File: src/rtl/gdp_scheduler_pkg.sv
// Shared types and defaults for the GDP frame scheduler.
//   num      : signed 16-bit feature / score value
//   state_t  : scheduler FSM states
//   N_*      : default parameter values used by gdp_scheduler
package gdp_scheduler_pkg;

    typedef logic signed [15:0] num;

    typedef enum logic [1:0] {
        IDLE    = 2'd0,
        LAUNCH  = 2'd1,
        COLLECT = 2'd2,
        DONE    = 2'd3
    } state_t;

    localparam int N_COMPONENTS   = 5;
    localparam int N_SENONES      = 10;
    localparam int TIMEOUT_CYCLES = 64;

    // Most negative score; running maximum starts here so any score beats it.
    localparam num NUM_MIN  = 16'sh8000;
    localparam num NUM_ZERO = 16'sh0000;

endpackage

File: src/rtl/gdp_scheduler_max_tracker.sv
// score_max_tracker: running maximum of the scores of one frame.
//   clear        : start of a new frame, forget the previous maximum
//   valid/idx/score : one accepted score
//   max_score/max_idx : current maximum (NUM_MIN / 0 before any score)
// The first score of a frame is always taken; later ones only when strictly
// greater (signed), or equal with a lower index, so ties keep the first seen.
module score_max_tracker
    import gdp_scheduler_pkg::*;
(
    input  logic       clk,
    input  logic       reset,
    input  logic       clear,
    input  logic       valid,
    input  logic [7:0] idx,
    input  num         score,
    output num         max_score,
    output logic [7:0] max_idx
);

    logic       has_r;
    num         max_r;
    logic [7:0] idx_r;
    logic       take_s;

    // Decide whether the incoming score replaces the current maximum.
    always_comb begin
        take_s = 1'b0;
        if (!has_r) begin
            take_s = 1'b1;
        end else if (score > max_r) begin
            take_s = 1'b1;
        end else if ((score == max_r) && (idx < idx_r)) begin
            take_s = 1'b1;
        end else begin
            take_s = 1'b0;
        end
    end

    // Maximum registers, re-armed at every frame start.
    always_ff @(posedge clk) begin
        if (reset || clear) begin
            has_r <= 1'b0;
            max_r <= NUM_MIN;
            idx_r <= 8'd0;
        end else if (valid && take_s) begin
            has_r <= 1'b1;
            max_r <= score;
            idx_r <= idx;
        end
    end

    assign max_score = max_r;
    assign max_idx   = idx_r;

endmodule

File: src/rtl/gdp_scheduler.sv
// gdp_scheduler: feeds feature frames to a GDP controller and collects the
// senone scores it returns.
//   frame_valid/frame_ready/frame_x : frame input, one-entry prefetch slot
//   new_vector_available/x          : start pulse and vector for the GDP
//   senone_idx/score/score_ready/gdp_idle/last_senone : GDP results
//   score_we/score_addr/score_data  : score RAM write port
//   best_score/best_idx             : maximum of the last completed frame
//   frame_done/busy/error/frame_count : status
module gdp_scheduler
    import gdp_scheduler_pkg::*;
#(
    parameter int n_components   = N_COMPONENTS,
    parameter int n_senones      = N_SENONES,
    parameter int timeout_cycles = TIMEOUT_CYCLES
) (
    input  logic        clk,
    input  logic        reset,
    input  logic        frame_valid,
    output logic        frame_ready,
    input  num          frame_x [n_components],
    output logic        new_vector_available,
    output num          x [n_components],
    input  logic [7:0]  senone_idx,
    input  num          senone_score,
    input  logic        score_ready,
    input  logic        gdp_idle,
    input  logic        last_senone,
    output logic        score_we,
    output logic [7:0]  score_addr,
    output logic [15:0] score_data,
    output num          best_score,
    output logic [7:0]  best_idx,
    output logic        frame_done,
    output logic        busy,
    output logic        error,
    output logic [15:0] frame_count
);

    localparam logic [15:0] WD_LAST   = 16'(timeout_cycles - 1);
    localparam logic [15:0] SEN_COUNT = 16'(n_senones);

    state_t      state_r, state_nxt_s;
    logic        slot_full_r;
    num          slot_x_r [n_components];
    num          x_r [n_components];
    logic        nva_r, score_ready_d_r, we_r;
    logic [7:0]  addr_r, best_idx_r;
    logic [15:0] data_r, frame_count_r, wd_r, senone_cnt_r;
    num          best_score_r;
    logic        frame_done_r, busy_r, error_r;

    logic        handshake_s, score_event_s, collect_ev_s, last_ev_s;
    logic        timeout_s, launch_s, err_set_s;
    num          trk_score_s;
    logic [7:0]  trk_idx_s;

    assign handshake_s   = frame_valid & ~slot_full_r;
    assign score_event_s = score_ready & ~score_ready_d_r;
    assign collect_ev_s  = score_event_s & (state_r == COLLECT);
    assign last_ev_s     = collect_ev_s & last_senone;
    assign timeout_s     = (state_r == COLLECT) & ~score_event_s & (wd_r == WD_LAST);
    assign err_set_s     = (last_ev_s && ((senone_cnt_r + 16'd1) != SEN_COUNT))
                         | timeout_s
                         | (score_event_s && (state_r == IDLE));

    // Next-state decision; DONE may launch straight from a same-cycle handshake.
    always_comb begin
        state_nxt_s = state_r;
        launch_s    = 1'b0;
        case (state_r)
            IDLE: begin
                if (slot_full_r && gdp_idle) begin
                    state_nxt_s = LAUNCH;
                    launch_s    = 1'b1;
                end else begin
                    state_nxt_s = IDLE;
                end
            end
            LAUNCH:  state_nxt_s = COLLECT;
            COLLECT: begin
                if (last_ev_s || timeout_s) begin
                    state_nxt_s = DONE;
                end else begin
                    state_nxt_s = COLLECT;
                end
            end
            DONE: begin
                if ((slot_full_r || handshake_s) && gdp_idle) begin
                    state_nxt_s = LAUNCH;
                    launch_s    = 1'b1;
                end else begin
                    state_nxt_s = IDLE;
                end
            end
            default: state_nxt_s = IDLE;
        endcase
    end

    // Scheduler state, prefetch slot, RAM write port, watchdog and status.
    always_ff @(posedge clk) begin
        if (reset) begin
            state_r         <= IDLE;
            slot_full_r     <= 1'b0;
            nva_r           <= 1'b0;
            score_ready_d_r <= 1'b0;
            we_r            <= 1'b0;
            addr_r          <= 8'd0;
            data_r          <= 16'd0;
            best_score_r    <= NUM_MIN;
            best_idx_r      <= 8'd0;
            frame_done_r    <= 1'b0;
            busy_r          <= 1'b0;
            error_r         <= 1'b0;
            frame_count_r   <= 16'd0;
            wd_r            <= 16'd0;
            senone_cnt_r    <= 16'd0;
            for (int i = 0; i < n_components; i++) begin
                x_r[i]      <= NUM_ZERO;
                slot_x_r[i] <= NUM_ZERO;
            end
        end else begin
            state_r         <= state_nxt_s;
            busy_r          <= (state_nxt_s != IDLE);
            nva_r           <= launch_s;
            score_ready_d_r <= score_ready;

            // A launch with an empty slot forwards the frame being handed over.
            if (launch_s) begin
                if (slot_full_r) begin
                    x_r <= slot_x_r;
                end else begin
                    x_r <= frame_x;
                end
                slot_full_r <= 1'b0;
            end else if (handshake_s) begin
                slot_x_r    <= frame_x;
                slot_full_r <= 1'b1;
            end

            we_r <= collect_ev_s;
            if (collect_ev_s) begin
                addr_r <= senone_idx;
                data_r <= senone_score;
            end

            if (launch_s) begin
                senone_cnt_r <= 16'd0;
            end else if (collect_ev_s) begin
                senone_cnt_r <= senone_cnt_r + 16'd1;
            end

            if ((state_r != COLLECT) || collect_ev_s) begin
                wd_r <= 16'd0;
            end else begin
                wd_r <= wd_r + 16'd1;
            end

            if (err_set_s) begin
                error_r <= 1'b1;
            end

            frame_done_r <= (state_r == DONE);
            if (state_r == DONE) begin
                best_score_r  <= trk_score_s;
                best_idx_r    <= trk_idx_s;
                frame_count_r <= frame_count_r + 16'd1;
            end
        end
    end

    score_max_tracker u_max (
        .clk       (clk),
        .reset     (reset),
        .clear     (launch_s),
        .valid     (collect_ev_s),
        .idx       (senone_idx),
        .score     (senone_score),
        .max_score (trk_score_s),
        .max_idx   (trk_idx_s)
    );

    assign frame_ready          = ~slot_full_r;
    assign new_vector_available = nva_r;
    assign x                    = x_r;
    assign score_we             = we_r;
    assign score_addr           = addr_r;
    assign score_data           = data_r;
    assign best_score           = best_score_r;
    assign best_idx             = best_idx_r;
    assign frame_done           = frame_done_r;
    assign busy                 = busy_r;
    assign error                = error_r;
    assign frame_count          = frame_count_r;

endmodule

File: config.mk
export PLATFORM = asap7
export DESIGN_NAME = gdp_scheduler
export DESIGN_NICKNAME = d
export VERILOG_FILES = /design/src/rtl/gdp_scheduler_pkg.sv /design/src/rtl/gdp_scheduler_max_tracker.sv /design/src/rtl/gdp_scheduler.sv
export SDC_FILE = /design/constraint.sdc
export NUM_CORES = 1
export LEC_CHECK = 0
export ABC_AREA = 0
export BUFFER_PORTS_ARGS = -buffer_cell BUFx2_ASAP7_75t_R
export CORE_UTILIZATION = 52
export CORNER = BC
export DETAILED_ROUTE_END_ITERATION = 7
export PLACE_DENSITY = 0.81
export SYNTH_ARGS = -nofsm -noshare
export SYNTH_HDL_FRONTEND = slang
export SYNTH_SLANG_ARGS = --single-unit
File: constraint.sdc
# times in ps, capacitances in fF
create_clock -name clk -period 561 [get_ports clk]
set_clock_uncertainty 10 [all_clocks]
set_input_delay 28.05 -clock clk [delete_from_list [all_inputs] [get_ports clk]]
set_output_delay 28.05 -clock clk [all_outputs]
set_load 5 [all_outputs]
File: asap7_excerpts/config.mk
# From asap7/config.mk (excerpt)
# A value set with ?= is a default, which the design's own settings replace.
export DONT_USE_CELLS          = *x1p*_ASAP7* *xp*_ASAP7*
export DONT_USE_CELLS          += SDF* ICG*
export PLACE_DENSITY ?= 0.60
export MIN_ROUTING_LAYER       ?= M2
export MIN_CLK_ROUTING_LAYER   ?= M4
export MAX_ROUTING_LAYER       ?= M7
File: asap7_excerpts/tech.lef
# From asap7/lef/asap7_tech_1x_201209.lef (excerpt)
LAYER M1
  TYPE ROUTING ;
  DIRECTION VERTICAL ;
  PITCH 0.036 ;
  WIDTH 0.018 ;
END M1
LAYER M2
  TYPE ROUTING ;
  DIRECTION HORIZONTAL ;
  WIDTH 0.018 ;
  PITCH 0.045 0.036 ;
END M2
LAYER M3
  TYPE ROUTING ;
  DIRECTION VERTICAL ;
  PITCH 0.036 ;
  WIDTH 0.018 ;
END M3
LAYER M4
  TYPE ROUTING ;
  DIRECTION HORIZONTAL ;
  PITCH 0.048 ;
  WIDTH 0.024 ;
END M4
LAYER M5
  TYPE ROUTING ;
  DIRECTION VERTICAL ;
  PITCH 0.048 ;
  WIDTH 0.024 ;
END M5
LAYER M6
  TYPE ROUTING ;
  DIRECTION HORIZONTAL ;
  PITCH 0.064 ;
  WIDTH 0.032 ;
END M6
LAYER M7
  TYPE ROUTING ;
  DIRECTION VERTICAL ;
  PITCH 0.064 ;
  WIDTH 0.032 ;
  TYPE ROUTING ;
  DIRECTION VERTICAL ;
END M7
# From asap7/lef/asap7sc7p5t_28_R_1x_220121a.lef (excerpt)
SITE asap7sc7p5t
  CLASS CORE ;
  SIZE 0.054 BY 0.270 ;
END asap7sc7p5t
File: asap7_excerpts/setRC.tcl
# From asap7/setRC.tcl (excerpt)
# Resistance in kohm and capacitance in fF, per um of wire. Final timing uses extracted values instead.
set_layer_rc -layer M2 -resistance 4.62311E-02 -capacitance 1.84542E-01
set_layer_rc -layer M3 -resistance 3.63251E-02 -capacitance 1.53955E-01
set_layer_rc -layer M4 -resistance 2.03083E-02 -capacitance 1.89434E-01
set_layer_rc -layer M5 -resistance 1.93005E-02 -capacitance 1.71593E-01
set_layer_rc -layer M6 -resistance 1.18619E-02 -capacitance 1.76146E-01
set_layer_rc -layer M7 -resistance 1.25311E-02 -capacitance 1.47030E-01
set_wire_rc -signal -resistance 3.23151E-02 -capacitance 1.73323E-01
set_wire_rc -clock -resistance 5.13971E-02 -capacitance 1.44549E-01
File: asap7_excerpts/cells.lib
/* Excerpt of the cell library that the flow read, with its values unchanged. It holds, for a
   selection of cell families, the type with the most instances after synthesis (run 1). It also
   covers part of the worst setup path after layout (run 1). Some of that path's arcs have their
   delay table, in full. Where several tables fit an arc's edges, the slowest sets its delay; tables
   that set no delay on this path are left out. Further tables are examples, with their first few
   index points only. Units and nominal conditions, the same in each file, are given once.
   Everything else is left out. */
/* asap7/lib/NLDM/asap7sc7p5t_INVBUF_RVT_FF_nldm_220122.lib.gz */
library (asap7sc7p5t_INVBUF_RVT_FF_nldm_211120) {
  delay_model : table_lookup;
  capacitive_load_unit (1,ff);
  leakage_power_unit : "1pW";
  time_unit : "1ps";
  voltage_unit : "1V";
  nom_temperature : 0;
  nom_voltage : 0.77;
  operating_conditions (PVT_0P77V_0C) {
    process : 1;
    temperature : 0;
    voltage : 0.77;
  }
  lu_table_template (delay_template_7x7_x1) {
    variable_1 : input_net_transition;
    variable_2 : total_output_net_capacitance;
  }
  cell (BUFx3_ASAP7_75t_R) {
    area : 0.08748;
    pin (Y) {
      direction : output;
      function : "A";
      timing () {
        related_pin : "A";
        timing_sense : positive_unate;
        timing_type : combinational;
        cell_fall (delay_template_7x7_x1) {
          index_1 ("5, 10, 20, 40, 80, 160, 320");
          index_2 ("1.44, 2.88, 5.76, 11.52, 23.04, 46.08, 92.16");
          values ( \
            "12.1753, 13.7857, 16.5021, 21.2998, 30.376, 48.2728, 83.9723", \
            "13.7892, 15.4008, 18.1104, 22.91, 31.9999, 49.9048, 85.5989", \
            "16.8735, 18.4813, 21.196, 26.0084, 35.091, 52.977, 88.6855", \
            "21.4569, 23.1935, 26.0286, 30.9357, 40.0614, 57.9568, 93.6266", \
            "27.9178, 29.7985, 32.795, 37.8172, 47.0131, 64.9496, 100.498", \
            "36.7644, 38.8452, 42.1467, 47.4446, 56.6964, 74.5096, 110.114", \
            "49.6091, 51.953, 55.6697, 61.3955, 71.0156, 88.8578, 124.479" \
          );
        }
      }
    }
    pin (A) {
      direction : input;
      capacitance : 0.693513;
      rise_capacitance : 0.693366;
      fall_capacitance : 0.693513;
    }
  }
  cell (INVx1_ASAP7_75t_R) {
    area : 0.04374;
    leakage_power () {
      value : 32.6162;
    }
    pin (Y) {
      direction : output;
      function : "!A";
    }
    pin (A) {
      direction : input;
      capacitance : 0.683716;
      rise_capacitance : 0.683678;
      fall_capacitance : 0.683716;
    }
  }
}
/* asap7/lib/NLDM/asap7sc7p5t_OA_RVT_FF_nldm_211120.lib.gz */
library (asap7sc7p5t_OA_RVT_FF_nldm_211120) {
  lu_table_template (delay_template_7x7_x1) {
    variable_1 : input_net_transition;
    variable_2 : total_output_net_capacitance;
  }
  cell (OA211x2_ASAP7_75t_R) {
    area : 0.11664;
    leakage_power () {
      value : 109.87;
    }
    pin (Y) {
      direction : output;
      function : "(A1 * B * C) + (A2 * B * C)";
    }
    pin (A1) {
      direction : input;
      capacitance : 0.541166;
      rise_capacitance : 0.536639;
      fall_capacitance : 0.541166;
    }
    pin (A2) {
      direction : input;
      capacitance : 0.570419;
      rise_capacitance : 0.570067;
      fall_capacitance : 0.570419;
    }
    pin (B) {
      direction : input;
      capacitance : 0.437017;
      rise_capacitance : 0.437017;
      fall_capacitance : 0.430291;
    }
    pin (C) {
      direction : input;
      capacitance : 0.447261;
      rise_capacitance : 0.447261;
      fall_capacitance : 0.439142;
    }
  }
  cell (OAI21x1_ASAP7_75t_R) {
    area : 0.11664;
    pin (Y) {
      direction : output;
      function : "(!A1 * !A2) + (!B)";
      timing () {
        related_pin : "B";
        timing_sense : negative_unate;
        timing_type : combinational;
        when : "(!A1 * A2)";
        cell_fall (delay_template_7x7_x1) {
          index_1 ("5, 10, 20, 40, 80, 160, 320");
          index_2 ("0.72, 1.44, 2.88, 5.76, 11.52, 23.04, 46.08");
          values ( \
            "6.41503, 7.94793, 10.8912, 16.7177, 28.2227, 51.147, 97.0031", \
            "7.78411, 9.36725, 12.2977, 18.1639, 29.6751, 52.5956, 98.4508", \
            "9.66994, 11.7389, 15.2334, 21.1872, 32.652, 55.5896, 101.466", \
            "12.1052, 14.8063, 19.3571, 26.8192, 38.8282, 61.7045, 107.501", \
            "15.1958, 18.5703, 24.6103, 34.2527, 49.8587, 74.4561, 119.809", \
            "19.0765, 23.6156, 31.3625, 44.044, 64.2325, 95.8091, 145.462", \
            "23.9002, 29.6323, 39.6863, 56.1053, 82.5741, 124.173, 187.561" \
          );
        }
      }
    }
    pin (A1) {
      direction : input;
      capacitance : 1.23921;
      rise_capacitance : 1.23921;
      fall_capacitance : 1.22492;
    }
    pin (A2) {
      direction : input;
      capacitance : 1.07892;
      rise_capacitance : 1.07761;
      fall_capacitance : 1.07892;
    }
    pin (B) {
      direction : input;
      capacitance : 1.37889;
      rise_capacitance : 1.37827;
      fall_capacitance : 1.37889;
    }
  }
}
/* asap7/lib/NLDM/asap7sc7p5t_SIMPLE_RVT_FF_nldm_211120.lib.gz */
library (asap7sc7p5t_SIMPLE_RVT_FF_nldm_250407) {
  lu_table_template (delay_template_7x7) {
    variable_1 : input_net_transition;
    variable_2 : total_output_net_capacitance;
  }
  cell (NAND2x1_ASAP7_75t_R) {
    area : 0.08748;
    cell_leakage_power : 73.0228;
    leakage_power () {
      value : 73.0228;
    }
    pin (Y) {
      direction : output;
      function : "(!A) + (!B)";
    }
    pin (A) {
      direction : input;
      capacitance : 1.07898;
      rise_capacitance : 1.07898;
      fall_capacitance : 1.04531;
    }
    pin (B) {
      direction : input;
      capacitance : 1.08055;
      rise_capacitance : 1.07894;
      fall_capacitance : 1.08055;
    }
  }
  cell (OR3x1_ASAP7_75t_R) {
    area : 0.08748;
    pin (Y) {
      direction : output;
      function : "(A) + (B) + (C)";
      timing () {
        related_pin : "B";
        timing_sense : positive_unate;
        timing_type : combinational;
        cell_fall (delay_template_7x7) {
          index_1 ("5, 10, 20, 40, 80, 160, 320");
          index_2 ("0.72, 1.44, 2.88, 5.76, 11.52, 23.04, 46.08");
          values ( \
            "19.2169, 21.7814, 26.0397, 33.4254, 47.1044, 73.8192, 127.044", \
            "20.2748, 22.8326, 27.0857, 34.4821, 48.1633, 74.8882, 128.115", \
            "22.4748, 25.0305, 29.2927, 36.6892, 50.3726, 77.0935, 130.352", \
            "25.9875, 28.6273, 33.0291, 40.5594, 54.3197, 81.0686, 134.302", \
            "31.447, 34.216, 38.7115, 46.3394, 60.2711, 87.1582, 140.417", \
            "40.3625, 43.3191, 47.9924, 55.8124, 69.782, 96.7108, 150.181", \
            "54.7927, 58.0733, 63.2417, 71.4313, 85.6963, 112.686, 165.906" \
          );
        }
      }
    }
    pin (A) {
      direction : input;
      capacitance : 0.653695;
      rise_capacitance : 0.653695;
      fall_capacitance : 0.652467;
    }
    pin (B) {
      direction : input;
      capacitance : 0.613187;
      rise_capacitance : 0.60146;
      fall_capacitance : 0.613187;
    }
    pin (C) {
      direction : input;
      capacitance : 0.646268;
      rise_capacitance : 0.633163;
      fall_capacitance : 0.646268;
    }
  }
}
/* asap7/lib/NLDM/asap7sc7p5t_SEQ_RVT_FF_nldm_220123.lib */
library (asap7sc7p5t_SEQ_RVT_FF_nldm_220123) {
  power_lut_template (passive_power_template_7x1) {
    variable_1 : input_transition_time;
  }
  cell (DFFHQNx1_ASAP7_75t_R) {
    area : 0.2916;
    leakage_power () {
      value : 150.698;
    }
    pin (QN) {
      direction : output;
      function : "IQN";
    }
    pin (CLK) {
      direction : input;
      capacitance : 0.52201;
      rise_capacitance : 0.517449;
      fall_capacitance : 0.52201;
      internal_power () {
        when : "(!D * !QN)";
        fall_power (passive_power_template_7x1) {
          index_1 ("5, 10, 20");
          values ( \
            "0.729938, 0.724046, 0.718802" \
          );
        }
      }
    }
    pin (D) {
      direction : input;
      capacitance : 0.62135;
      rise_capacitance : 0.62135;
      fall_capacitance : 0.619256;
    }
    ff (IQN,IQNN) {
      clocked_on : "CLK";
      next_state : "!D";
    }
  }
}
=== The excerpt's cells in the synthesized netlist (run 1) ===
{| class="wikitable"
|+ Instances and area
! cell !! count !! total area (µm²)
|-
| DFFHQNx1 || 290 || 84.564
|-
| OA211x2 || 210 || 24.494
|-
| NAND2x1 || 190 || 16.621
|-
| INVx1 || 185 || 8.092
|-
| OR3x1 || 22 || 1.925
|-
| OAI21x1 || 12 || 1.400
|-
| types not in the excerpt (27) || 436 || 49.003
|-
| all cells || 1,345 || 186.099
|}

=== Slew, load and delay along the final worst setup path (run 1) ===
Extracted parasitics: loads include the wires, and delays are computed at the effective capacitance, not at the whole load.

* Kind: reg-to-reg
* Clock arrival at the launching flip-flop: 69.4 ps

{| class="wikitable"
|+ Arcs
! cell !! timing arc !! edges !! input wire delay (ps) !! slew at the input (ps) !! output load (fF) !! arc delay (ps) !! arrival at the output (ps)
|-
| DFFHQNx1 || CLK to QN || rise to rise || 0.0 || 13.4 || 8.51 || 61.4 || 130.8
|-
| INVx1 || A to Y || rise to fall || 0.6 || 59.7 || 0.69 || 10.3 || 141.7
|-
| OR3x1 || B to Y || fall to fall || 0.1 || 13.9 || 0.74 || 21.2 || 162.9
|-
| BUFx3 || A to Y || fall to fall || 0.1 || 9.4 || 33.83 || 33.9 || 196.8
|-
| AOI21x1 || B to Y || fall to rise || 14.0 || 77.8 || 1.44 || 22.7 || 233.5
|-
| OAI21x1 || B to Y || rise to fall || 0.2 || 27.1 || 0.69 || 10.4 || 244.1
|-
| AO21x1 || B to Y || fall to fall || 0.0 || 12.1 || 19.75 || 60.0 || 304.2
|-
| NAND2x1 || A to Y || fall to rise || 2.7 || 107.2 || 17.80 || 86.7 || 393.7
|-
| OA211x2 || A2 to Y || rise to rise || 3.5 || 130.6 || 0.73 || 35.4 || 432.6
|}

* Data arrival time: 432.6 ps
* Data required time: 610.6 ps
* Setup slack: 178.0 ps

==> results by group, run 1 <==
Cells and area
  • Fin util: 66.6%
  • Ant. Diodes: 0
  • Area delta synth->final: 25.6%
  • Share of cells above drive strength 1: 51.8%
  • Total Nets Final: 1970

Power
  • LEAKAGE: 143 nW
  • Total power: 0.00183 W
  • Peak VDD IR: 2330 µV
  • Pwr dens: 7810 nW/µm²

Route
  • DR pass1 iterations: 4
  • Routed WL: 4230 µm
  • Remaining antenna violation count after routing: 0
  • DR WL M4: 449 µm
  • M3 WL: 2090 µm
  • Per-cell routed wire length: 2.09 µm
  • Top Metal Used: M5
  • First-iteration detailed-routing DRC count: 340
  • Number of vias per cell: 7.21
  • DR vias: 14600
  • Wl on M2: 1520 µm
  • DRC errors left: 0

GRT
  • GRT Total Usage: 11.4%
  • First-pass GRT wire length: 6720 µm
  • Total congestion overflow: 0
  • Vias in the first global route: 14100
  • Largest net degree at the start of global routing: 129

STA
  • Highest clock rate: 2610 MHz
  • Period Utilization, post-route: 68.3%
  • Count of pins over their slew limit: 64
  • Period minus WS final: 383 ps
  • Worst rel slew slack: -19.7%
  • RSZ-0062 raised after global routing: no
  • Worst-Margin Slew: 383 ps
  • Final Hold Slack: 2.19 ps
  • Final hold vios: 0
  • Final setup violation count: 0
  • Setup TNS: 0 ps

Floorplanning
  • Core area: 351 µm²
  • Initial core utilization: 53.0%
  • Cell Rows: 69
  • Ports: 260
  • Die Width: 20.9 µm
  • Die H: 20.9 µm
  • Die area: 438 µm²

Synthesis
  • Synth top cells by count: DFFHQNx1 (290), OA211x2 (210), NAND2x1 (190)
  • Synth async-reset ratio: 0%
  • Synth area leader: DFFHQNx1
  • Post-Syn Instances: 1345
  • Top cell type's share of synthesized area: 45.4%
  • #FFs+latches synth: 290
  • Warnings, synthesis: 1
  • Mean Syn Cell Area: 0.138 µm²
  • Most numerous cell in the Yosys netlist: DFFHQNx1
  • Synth top area cells: DFFHQNx1 (45%), OA211x2 (13%), NAND2x1 (8.9%), AOI211x1 (7.5%), INVx1 (4.3%)
  • Ys flop type: DFFHQNx1
  • Post-synthesis cell area: 186 µm²
  • Syn nets: 1455
  • Seq/Total Area, Yosys: 45.4%
  • Synth unique cells: 33

Clock network
  • CTS tree: done
  • H-tree Lvls: 2
  • Clock Path Buffers: 3
  • Clock Sinks: 290
  • TritonCTS buffer count: 34
  • Clock Pin Slew Worst Setup and Hold Paths: 13 ps
  • Root Buffer: BUFx4
  • Post-CTS setup repair buffer count: 0
  • Worst skew pair latency: 69 ps

Status
  • Status: finished, violations left
  • Failing checks: max-slew violations

Worst hold path
  • Min-Delay Path Class: input pin to flop

Setup path
  • Startpoint Class: flop
  • Crit path max fanout: 39
  • CP arrival: 433 ps
  • R2R setup slack: 178 ps
  • Setup CP Type: flop to flop
  • CP endpoint kind: flop
  • Req. time, crit path: 611 ps

Placement
  • HPWL after detailed placement: 2500 µm
  • Placer congestion estimate: 0.555
  • Buffers on Ports: 259

Flow run
  • Max Cap Viol: 0
stage by stage:
| stage | cells | setup WS, ps | area [µm²] |
|---|---|---|---|
| after floorplan | 1345 | 274 | 186 |
| after global placement | 1648 | 197 | 203 |
| after detailed placement | 1648 | 192 | 203 |
| after CTS | 2015 | 192 | 233 |
| after global routing | 2022 | 168 | 234 |
| final | 2022 | 178 | 234 |
kinds of logic after synthesis:
group / share of synthesized area (%)
AO/OA/AOI/OAI: 26.0
AND/OR/NAND/NOR: 17.0
flip-flops: 45.4
buffers and inverters: 8.38
XOR/XNOR: 2.77
adder cells (fa/ha/maj): 0.423
report_power, final:
group	leakage, nW	internal [W]	total [W]	switching [W]
Clock	6.80	0.000354	0.000632	0.000279
Sequential	47.3	0.000840	0.000876	0.0000354
Combinational	89.2	0.000160	0.000318	0.000158
Total	143	0.00135	0.00183	0.000472
cell usage in the layout, fill, tap and decap left out, types with 3 or more instances in the layout:
master and n:
MAJx2 6, INVx1 184, AND2x2 27, BUFx8 30
AND3x1 35, OA211x2 210, OAI21x1 12, BUFx2 586
XNOR2x2 12, XOR2x2 19, OR5x1 6, NOR2x1 4
OR4x1 10, BUFx3 3, OA21x2 7, OA22x2 3
DFFHQNx1 289, OAI22x1 23, BUFx4f 9, BUFx4 5
AND4x1 11, AND5x1 4, AO21x1 33, OR2x2 40
AOI211x1 80, NAND2x1 189, AO22x1 3, OR3x1 22
BUFx6f 5
worst paths after layout:
check,start,endpoint,cells after the start
worst max register to register,state_r[0]$_SDFF_PP0_,u_max.max_score[11]$_SDFFE_PP0P_,8
worst min-delay path,frame_x[66],x[66]$_SDFFE_PP0P_,6
worst max-delay path,state_r[0]$_SDFF_PP0_,u_max.max_score[11]$_SDFFE_PP0P_,8
worst min register to register,best_score[13]$_SDFFE_PP0P_,best_score[13]$_SDFFE_PP0P_,1
cell type report:
| cell class | instances | area [µm²] |
|---|---|---|
| multi-input combinational | 768 | 86.0 |
| clock inverter | 1 | 0.0729 |
| inverter | 185 | 8.11 |
| clock buffer | 59 | 8.22 |
| fill | 1496 | 117 |
| timing repair buffer | 581 | 42.8 |
| tap | 138 | 4.02 |
| sequential | 290 | 84.6 |
sequential cells by signal, indices dropped and copies added (netlist names), 2 cells and up:
signal / flops
u_max.max_score: 16
frame_count: 16
state_r: 2
score_addr: 8
best_score: 16
best_idx: 8
senone_cnt_r: 16
x: 80
u_max.max_idx: 8
slot_x_r: 80
wd_r: 16
score_data: 16
worst max-delay path: stages (launching register included):
cell and delay [ps]:
DFFHQNx1 61, INVx1 10, OR3x1 21, BUFx3 34, AOI21x1 23, OAI21x1 10
AO21x1 60, NAND2x1 87, OA211x2 35
layer usage:
| layer | GRT usage [%] | vias up |
|---|---|---|
| M1 | - | 5640 |
| M2 | 25.6 | 7809 |
| M3 | 24.0 | 946 |
| M4 | 3.03 | 187 |
| M5 | 2.77 | 0 |
| M6 | 0 | 0 |
| M7 | 0 | - |
timing repair:
item                                    4_1_cts  5_1_grt
resized for setup                             0        0
hold buffers                                307        7
endpoints found under the setup margin        0        0
endpoints found under the hold margin       214        7
Note: power is estimated with default switching activity, not from simulation.
==> run 2, diff against run 1 <==
CORE_UTILIZATION = 51   (was 52)
PLACE_DENSITY = 0.83   (was 0.81)
clock period = 320 ps   (was 561 ps; I/O delays follow)
==> results by group, run 2 (same netlist as run 1, synthesis figures left out) <==
Status
  • Status: completed

Route
  • Routed WL: 4840 µm (+15%)
  • Per-cell routed wire length: 2.17 µm (+4.0%)
  • Remaining antenna violation count after routing: 0 (unchanged)
  • DR vias: 15800 (+8.2%)
  • First-iteration detailed-routing DRC count: 513 (+51%)
  • DR pass1 iterations: 4 (unchanged)
  • DR WL M4: 519 µm (+16%)
  • Number of vias per cell: 7.08 (-1.8%)
  • M3 WL: 2510 µm (+20%)
  • DRC errors left: 0 (unchanged)
  • Wl on M2: 1610 µm (+5.9%)

Cells and area
  • Area delta synth->final: 34.4%
  • Post-route insts no fill: 2228 (+10%)
  • Register area: 84.6 µm² (unchanged)
  • Ant. Diodes: 0 (unchanged)
  • Commonest non-fill, non-tap cell in the layout: BUFx2
  • Most frequent cells in the layout: BUFx2 (776), DFFHQNx1 (289), OA211x2 (210)
  • Share of cells above drive strength 1: 56.5% (+4.7 points)
  • Filler Cell Count: 1434 (-4.1%)
  • Total Nets Final: 2176 (+10%)
  • Multi-input gate area: 86.0 µm² (unchanged)

Setup path
  • Critical R2R Capture: slot_x_r[22]$_SDFFE_PP0P_
  • CP endpoint kind: flop
  • R2R depth: 6 (-2)
  • CP arrival: 370 ps (-62 ps)
  • R2R setup slack: 4 ps (-174 ps)
  • Req. time, crit path: 374 ps (-236 ps)
  • Crit path max fanout: 117 (+200%)
  • Reg2Reg Launch Point: state_r[0]$_SDFF_PP0_
  • Setup CP Type: flop to flop
  • Startpoint Class: flop

Clock network
  • Worst skew pair latency: 72 ps (+3 ps)
  • Clock Path Buffers: 3 (unchanged)
  • CTS tree: done
  • H-tree Lvls: 2 (unchanged)
  • Clock Sinks: 290 (unchanged)
  • Clock Pin Slew Worst Setup and Hold Paths: 12 ps (-2 ps)
  • TritonCTS buffer count: 35 (+2.9%)
  • Root Buffer: BUFx4

STA
  • Final Hold Slack: 2.98 ps (+0.788 ps)
  • Period Utilization, post-route: 98.8% (+30 points)
  • Highest clock rate: 3160 MHz (+21%)
  • Period minus WS final: 316 ps (-67.0 ps)
  • Final hold vios: 0 (unchanged)
  • Worst rel slew slack: 6.47% (+26 points)
  • Final setup violation count: 0 (unchanged)
  • Count of pins over their slew limit: 0 (-100%)
  • Worst-Margin Slew: 299 ps (-83.8 ps)
  • Setup TNS: 0 ps (unchanged)
  • RSZ-0062 raised after global routing: no

GRT
  • GRT Total Usage: 11.7% (+0.28 points)
  • First-pass GRT wire length: 7030 µm (+4.6%)
  • Vias in the first global route: 14300 (+1.6%)
  • Total congestion overflow: 0 (unchanged)
  • Largest net degree at the start of global routing: 118 (-8.5%)

Floorplanning
  • Ports: 260 (unchanged)
  • Die Width: 21.1 µm (+0.88%)
  • Cell Rows: 70 (+1.4%)
  • Core area: 360 µm² (+2.6%)
  • Initial core utilization: 51.7% (-1.3 points)
  • Die H: 21.1 µm (+0.88%)
  • Die area: 445 µm² (+1.8%)

Placement
  • Buffers on Ports: 259 (unchanged)
  • Dpl cells: 1664 (+0.97%)
  • HPWL after detailed placement: 2580 µm (+3.4%)
  • Placer congestion estimate: 0.559 (+0.61%)

Flow run
  • Max Cap Viol: 0 (unchanged)

Power
  • LEAKAGE: 157 nW (+9.6%)
  • Peak VDD IR: 4000 µV (+72%)
  • Pwr dens: 13300 nW/µm² (+70%)

Worst hold path
  • Hold Path End: x[5]$_SDFFE_PP0P_
  • Min-Delay Path Class: input pin to flop
  • Worst Hold Depth: 7 (+1)
  • HP Start: frame_x[5]
-- run 2: cell type report --
type                    instances  share of cell area (%)
multi-input cells             768                    34.4
flip-flops and latches        290                    33.8
repair buffers                786                    23.5
clock buffers                  57                    3.36
inverters                     185                    3.24
well taps                     140                    1.63
clock inverters                 2                  0.0583
-- run 2: how the worst max path moves through the flow --
stage	from	endpoint	slack, ps	depth (start not counted)
3_3_place_gp	u_max.max_score[6]$_SDFFE_PP0P_	u_max.max_score[14]$_SDFFE_PP0P_	37	8
2_1_floorplan	u_max.max_score[6]$_SDFFE_PP0P_	u_max.max_idx[4]$_SDFFE_PP0P_	33	9
5_1_grt	u_max.max_score[1]$_SDFFE_PP0P_	u_max.max_score[8]$_SDFFE_PP0P_	22	9
4_1_cts	u_max.max_score[6]$_SDFFE_PP0P_	u_max.max_score[13]$_SDFFE_PP0P_	40	8
6_report	state_r[0]$_SDFF_PP0_	slot_x_r[22]$_SDFFE_PP0P_	4	6
3_5_place_dp	u_max.max_score[6]$_SDFFE_PP0P_	u_max.max_score[14]$_SDFFE_PP0P_	36	8
-- run 2: layer usage --
| metal | track usage [%] | part of all wire, % |
|---|---|---|
| M7 | 0 | 0 |
| M6 | 0 | 0 |
| M5 | 3.26 | 4.3 |
| M4 | 3.15 | 11 |
| M3 | 24.9 | 52 |
| M2 | 25.4 | 33 |
-- run 2: repair_timing --
item                                   CTS  global route
endpoints found under the hold margin  241           161
gates resized for setup                  0             0
setup endpoints to repair                0             0
setup buffers                            0             0
hold buffers                           346           159
-- run 2: through the flow --
stage               power (W)  setup slack (ps)  area, µm²  util, %
global route          0.00338              22.1        250     69.4
floorplan             0.00191              32.6        186        -
CTS                   0.00325              39.9        239     66.2
global placement      0.00202              36.7        205     56.8
detailed placement    0.00203              35.7        205     56.8
finish                0.00332              3.95        250     69.4
-- run 2: power breakdown --
group	internal (W)	switching [W]	leakage, nW
logic	0.000328	0.000309	103
clock network	0.000651	0.000500	7.15
registers	0.00147	0.0000561	47.3
-- run 2: critical path, cell delays in order (launching register included) --
cell and delay (ps):
DFFHQNx1 39, BUFx3 22, NOR2x1 11, AO21x2 24, BUFx24 25, OA211x2 67, BUFx2 16
==> run 3, diff against run 2 <==
CAP_MARGIN = 0   (was unset)
CORE_UTILIZATION = 50   (was 51)
PLACE_DENSITY = 0.82   (was 0.83)
==> results by group, run 3 (same netlist as run 1, synthesis figures left out) <==
Power
  • Peak VDD IR: 4590 µV (+15%)
  • LEAKAGE: 156 nW (-0.42%)
  • Pwr dens: 13300 nW/µm² (about the same)
  • Total power: 0.00331 W (-0.12%)

Status
  • Failing checks: negative hold slack
  • Status: finished, violations left

Setup path
  • Reg2Reg Launch Point: u_max.max_score[5]$_SDFFE_PP0P_
  • Max incr delay on CP: 51 ps (-16 ps)
  • CP arrival: 363 ps (-7 ps)
  • Critical R2R Capture: u_max.max_score[6]$_SDFFE_PP0P_
  • Setup CP Type: flop to flop
  • Startpoint Class: flop
  • Critical path's top delay family: simple AND/OR/NAND/NOR gates
  • Slowest cell on crit path: DFFHQNx1
  • Crit path max fanout: 14 (-88%)
  • Req. time, crit path: 380 ps (+5 ps)
  • CP bufs+invs: 2 (-1)
  • R2R depth: 9 (+3)
  • CP endpoint kind: flop
  • CP dominant cell by count: OR4x1
  • Worst path cell trace: XNOR2x2, OR4x1, OR5x1, OR4x1, OA22x2, BUFx6f, AO21x1, OA211x2, BUFx2
  • R2R setup slack: 16 ps (+12 ps)

Route
  • DR pass1 iterations: 4 (unchanged)
  • Number of vias per cell: 7.05 (-0.46%)
  • DRC errors left: 0 (unchanged)
  • Remaining antenna violation count after routing: 0 (unchanged)
  • Routed WL: 4820 µm (-0.52%)
  • First-iteration detailed-routing DRC count: 286 (-44%)
  • Per-cell routed wire length: 2.16 µm (-0.47%)
  • DR vias: 15700 (-0.51%)

GRT
  • Largest net degree at the start of global routing: 92 (-22%)
  • GRT Total Usage: 11.7% (-0.024 points)
  • M3 Resource Use GR: 25.0% (+0.080 points)
  • Global-route M2 utilization: 25.2% (-0.12 points)
  • First-pass GRT wire length: 7090 µm (+0.85%)
  • Peak-usage layer in the global routing report: M2
  • Total congestion overflow: 0 (unchanged)
  • M4 usage: 3.12% (-0.028 points)
  • Vias in the first global route: 14500 (+1.2%)

STA
  • Final WS setup: 16.3 ps (+12.3 ps)
  • Worst rel slew slack: 21.0% (+15 points)
  • Final Hold Slack: -1.02 ps (-4.00 ps)
  • Period Utilization, post-route: 94.9% (-3.8 points)
  • Final setup violation count: 0 (unchanged)
  • Period minus WS final: 304 ps (-12.3 ps)
  • Setup TNS: 0 ps (unchanged)
  • Highest clock rate: 3290 MHz (+4.1%)
  • Final hold vios: 6 (+6)
  • RSZ-0062 raised after global routing: no
  • Worst-Margin Slew: 253 ps (-46.7 ps)
  • Count of pins over their slew limit: 0 (unchanged)

Clock network
  • Root Buffer: BUFx4
  • Worst skew pair latency: 72 ps (about the same)
  • Clock Path Buffers: 3 (unchanged)
  • Post-CTS setup repair buffer count: 0 (unchanged)
  • Clock Sinks: 290 (unchanged)
  • H-tree Lvls: 2 (unchanged)
  • CTS tree: done
  • Clock Pin Slew Worst Setup and Hold Paths: 12 ps (about the same)
  • # hold bufs at CTS: 347 (+0.29%)
  • TritonCTS buffer count: 35 (unchanged)
  • # resized after CTS: 0 (unchanged)

Cells and area
  • Register area: 84.6 µm² (unchanged)
  • Most frequent cells in the layout: BUFx2 (765), DFFHQNx1 (289), OA211x2 (210)
  • Fin util: 67.8% (-1.7 points)
  • Total Nets Final: 2171 (-0.23%)
  • Filler Cell Count: 1457 (+1.6%)
  • Multi-input gate area: 86.0 µm² (unchanged)
  • Ant. Diodes: 0 (unchanged)
  • Final Cell Area: 250 µm² (-0.17%)
  • Area delta synth->final: 34.2%
  • Share of cells above drive strength 1: 56.4% (-0.063 points)
  • Commonest non-fill, non-tap cell in the layout: BUFx2

Floorplanning
  • Die H: 21.3 µm (+0.90%)
  • Die area: 453 µm² (+1.8%)
  • Core area: 369 µm² (+2.3%)
  • Initial core utilization: 50.5% (-1.2 points)
  • Die Width: 21.3 µm (+0.90%)
  • Cell Rows: 71 (+1.4%)
  • Ports: 260 (unchanged)

Flow run
  • Max Cap Viol: 0 (unchanged)

Placement
  • Buffers on Ports: 259 (unchanged)
  • Placer congestion estimate: 0.556 (-0.45%)
  • Placed cell area: 205 µm² (about the same)
  • Pre-CTS worst setup slack: 27.6 ps (-8.11 ps)
  • HPWL after detailed placement: 2620 µm (+1.3%)

Worst hold path
  • Hold Path End: x[2]$_SDFFE_PP0P_
  • Worst Hold Depth: 4 (-3)
  • Min-Delay Path Class: input pin to flop
  • HP Start: reset
-- run 3: cell count changes in the layout (fill, tap and decap cells not counted), sizes merged --
cell / previous run / this run
BUF: 843 / 840
-- run 3: worst max-delay path by stage --
stage / endpoint / slack (ps) / from / depth (start not counted)
finish: u_max.max_score[6]$_SDFFE_PP0P_ / 16 / u_max.max_score[5]$_SDFFE_PP0P_ / 9
global route: u_max.max_score[6]$_SDFFE_PP0P_ / 11 / u_max.max_score[1]$_SDFFE_PP0P_ / 9
CTS: u_max.max_score[7]$_SDFFE_PP0P_ / 32 / u_max.max_score[1]$_SDFFE_PP0P_ / 8
detailed placement: u_max.max_score[5]$_SDFFE_PP0P_ / 28 / u_max.max_score[1]$_SDFFE_PP0P_ / 8
global placement: u_max.max_score[3]$_SDFFE_PP0P_ / 31 / u_max.max_score[1]$_SDFFE_PP0P_ / 8
floorplan: u_max.max_idx[4]$_SDFFE_PP0P_ / 33 / u_max.max_score[6]$_SDFFE_PP0P_ / 9
-- run 3: layout make-up --
type	instances	area share (%)
flip-flops and latches	290	33.9
well taps	142	1.66
clock inverters	2	0.0584
inverters	185	3.25
multi-input cells	768	34.4
repair buffers	781	23.3
clock buffers	59	3.44
-- run 3: metal layers --
layer | vias up | wire length [µm]
M7 | - | 0
M6 | 0 | 0
M5 | 0 | 204
M4 | 243 | 504
M3 | 1143 | 2520
M2 | 8273 | 1590
M1 | 6041 | -
-- run 3: power breakdown --
part | total [W] | leakage [nW] | switching, W | internal, W
Sequential | 0.00153 | 47.3 | 0.0000579 | 0.00147
Clock | 0.00116 | 7.28 | 0.000501 | 0.000662
Combinational | 0.000618 | 102 | 0.000305 | 0.000313
Total | 0.00331 | 156 | 0.000864 | 0.00245
-- run 3: metrics by stage --
stage / std cells / hold slack, ps
after detailed placement: 1672 / 25.5
after global routing: 2227 / -1.80
after CTS: 2080 / -33.2
after floorplan: 1345 / 5.46
after global placement: 1672 / 25.3
final: 2227 / -1.02
-- run 3: worst min-delay path, cell delays in order --
cell and delay [ps]:
BUFx2 10, BUFx2 15, BUFx6f 27, AOI211x1 14
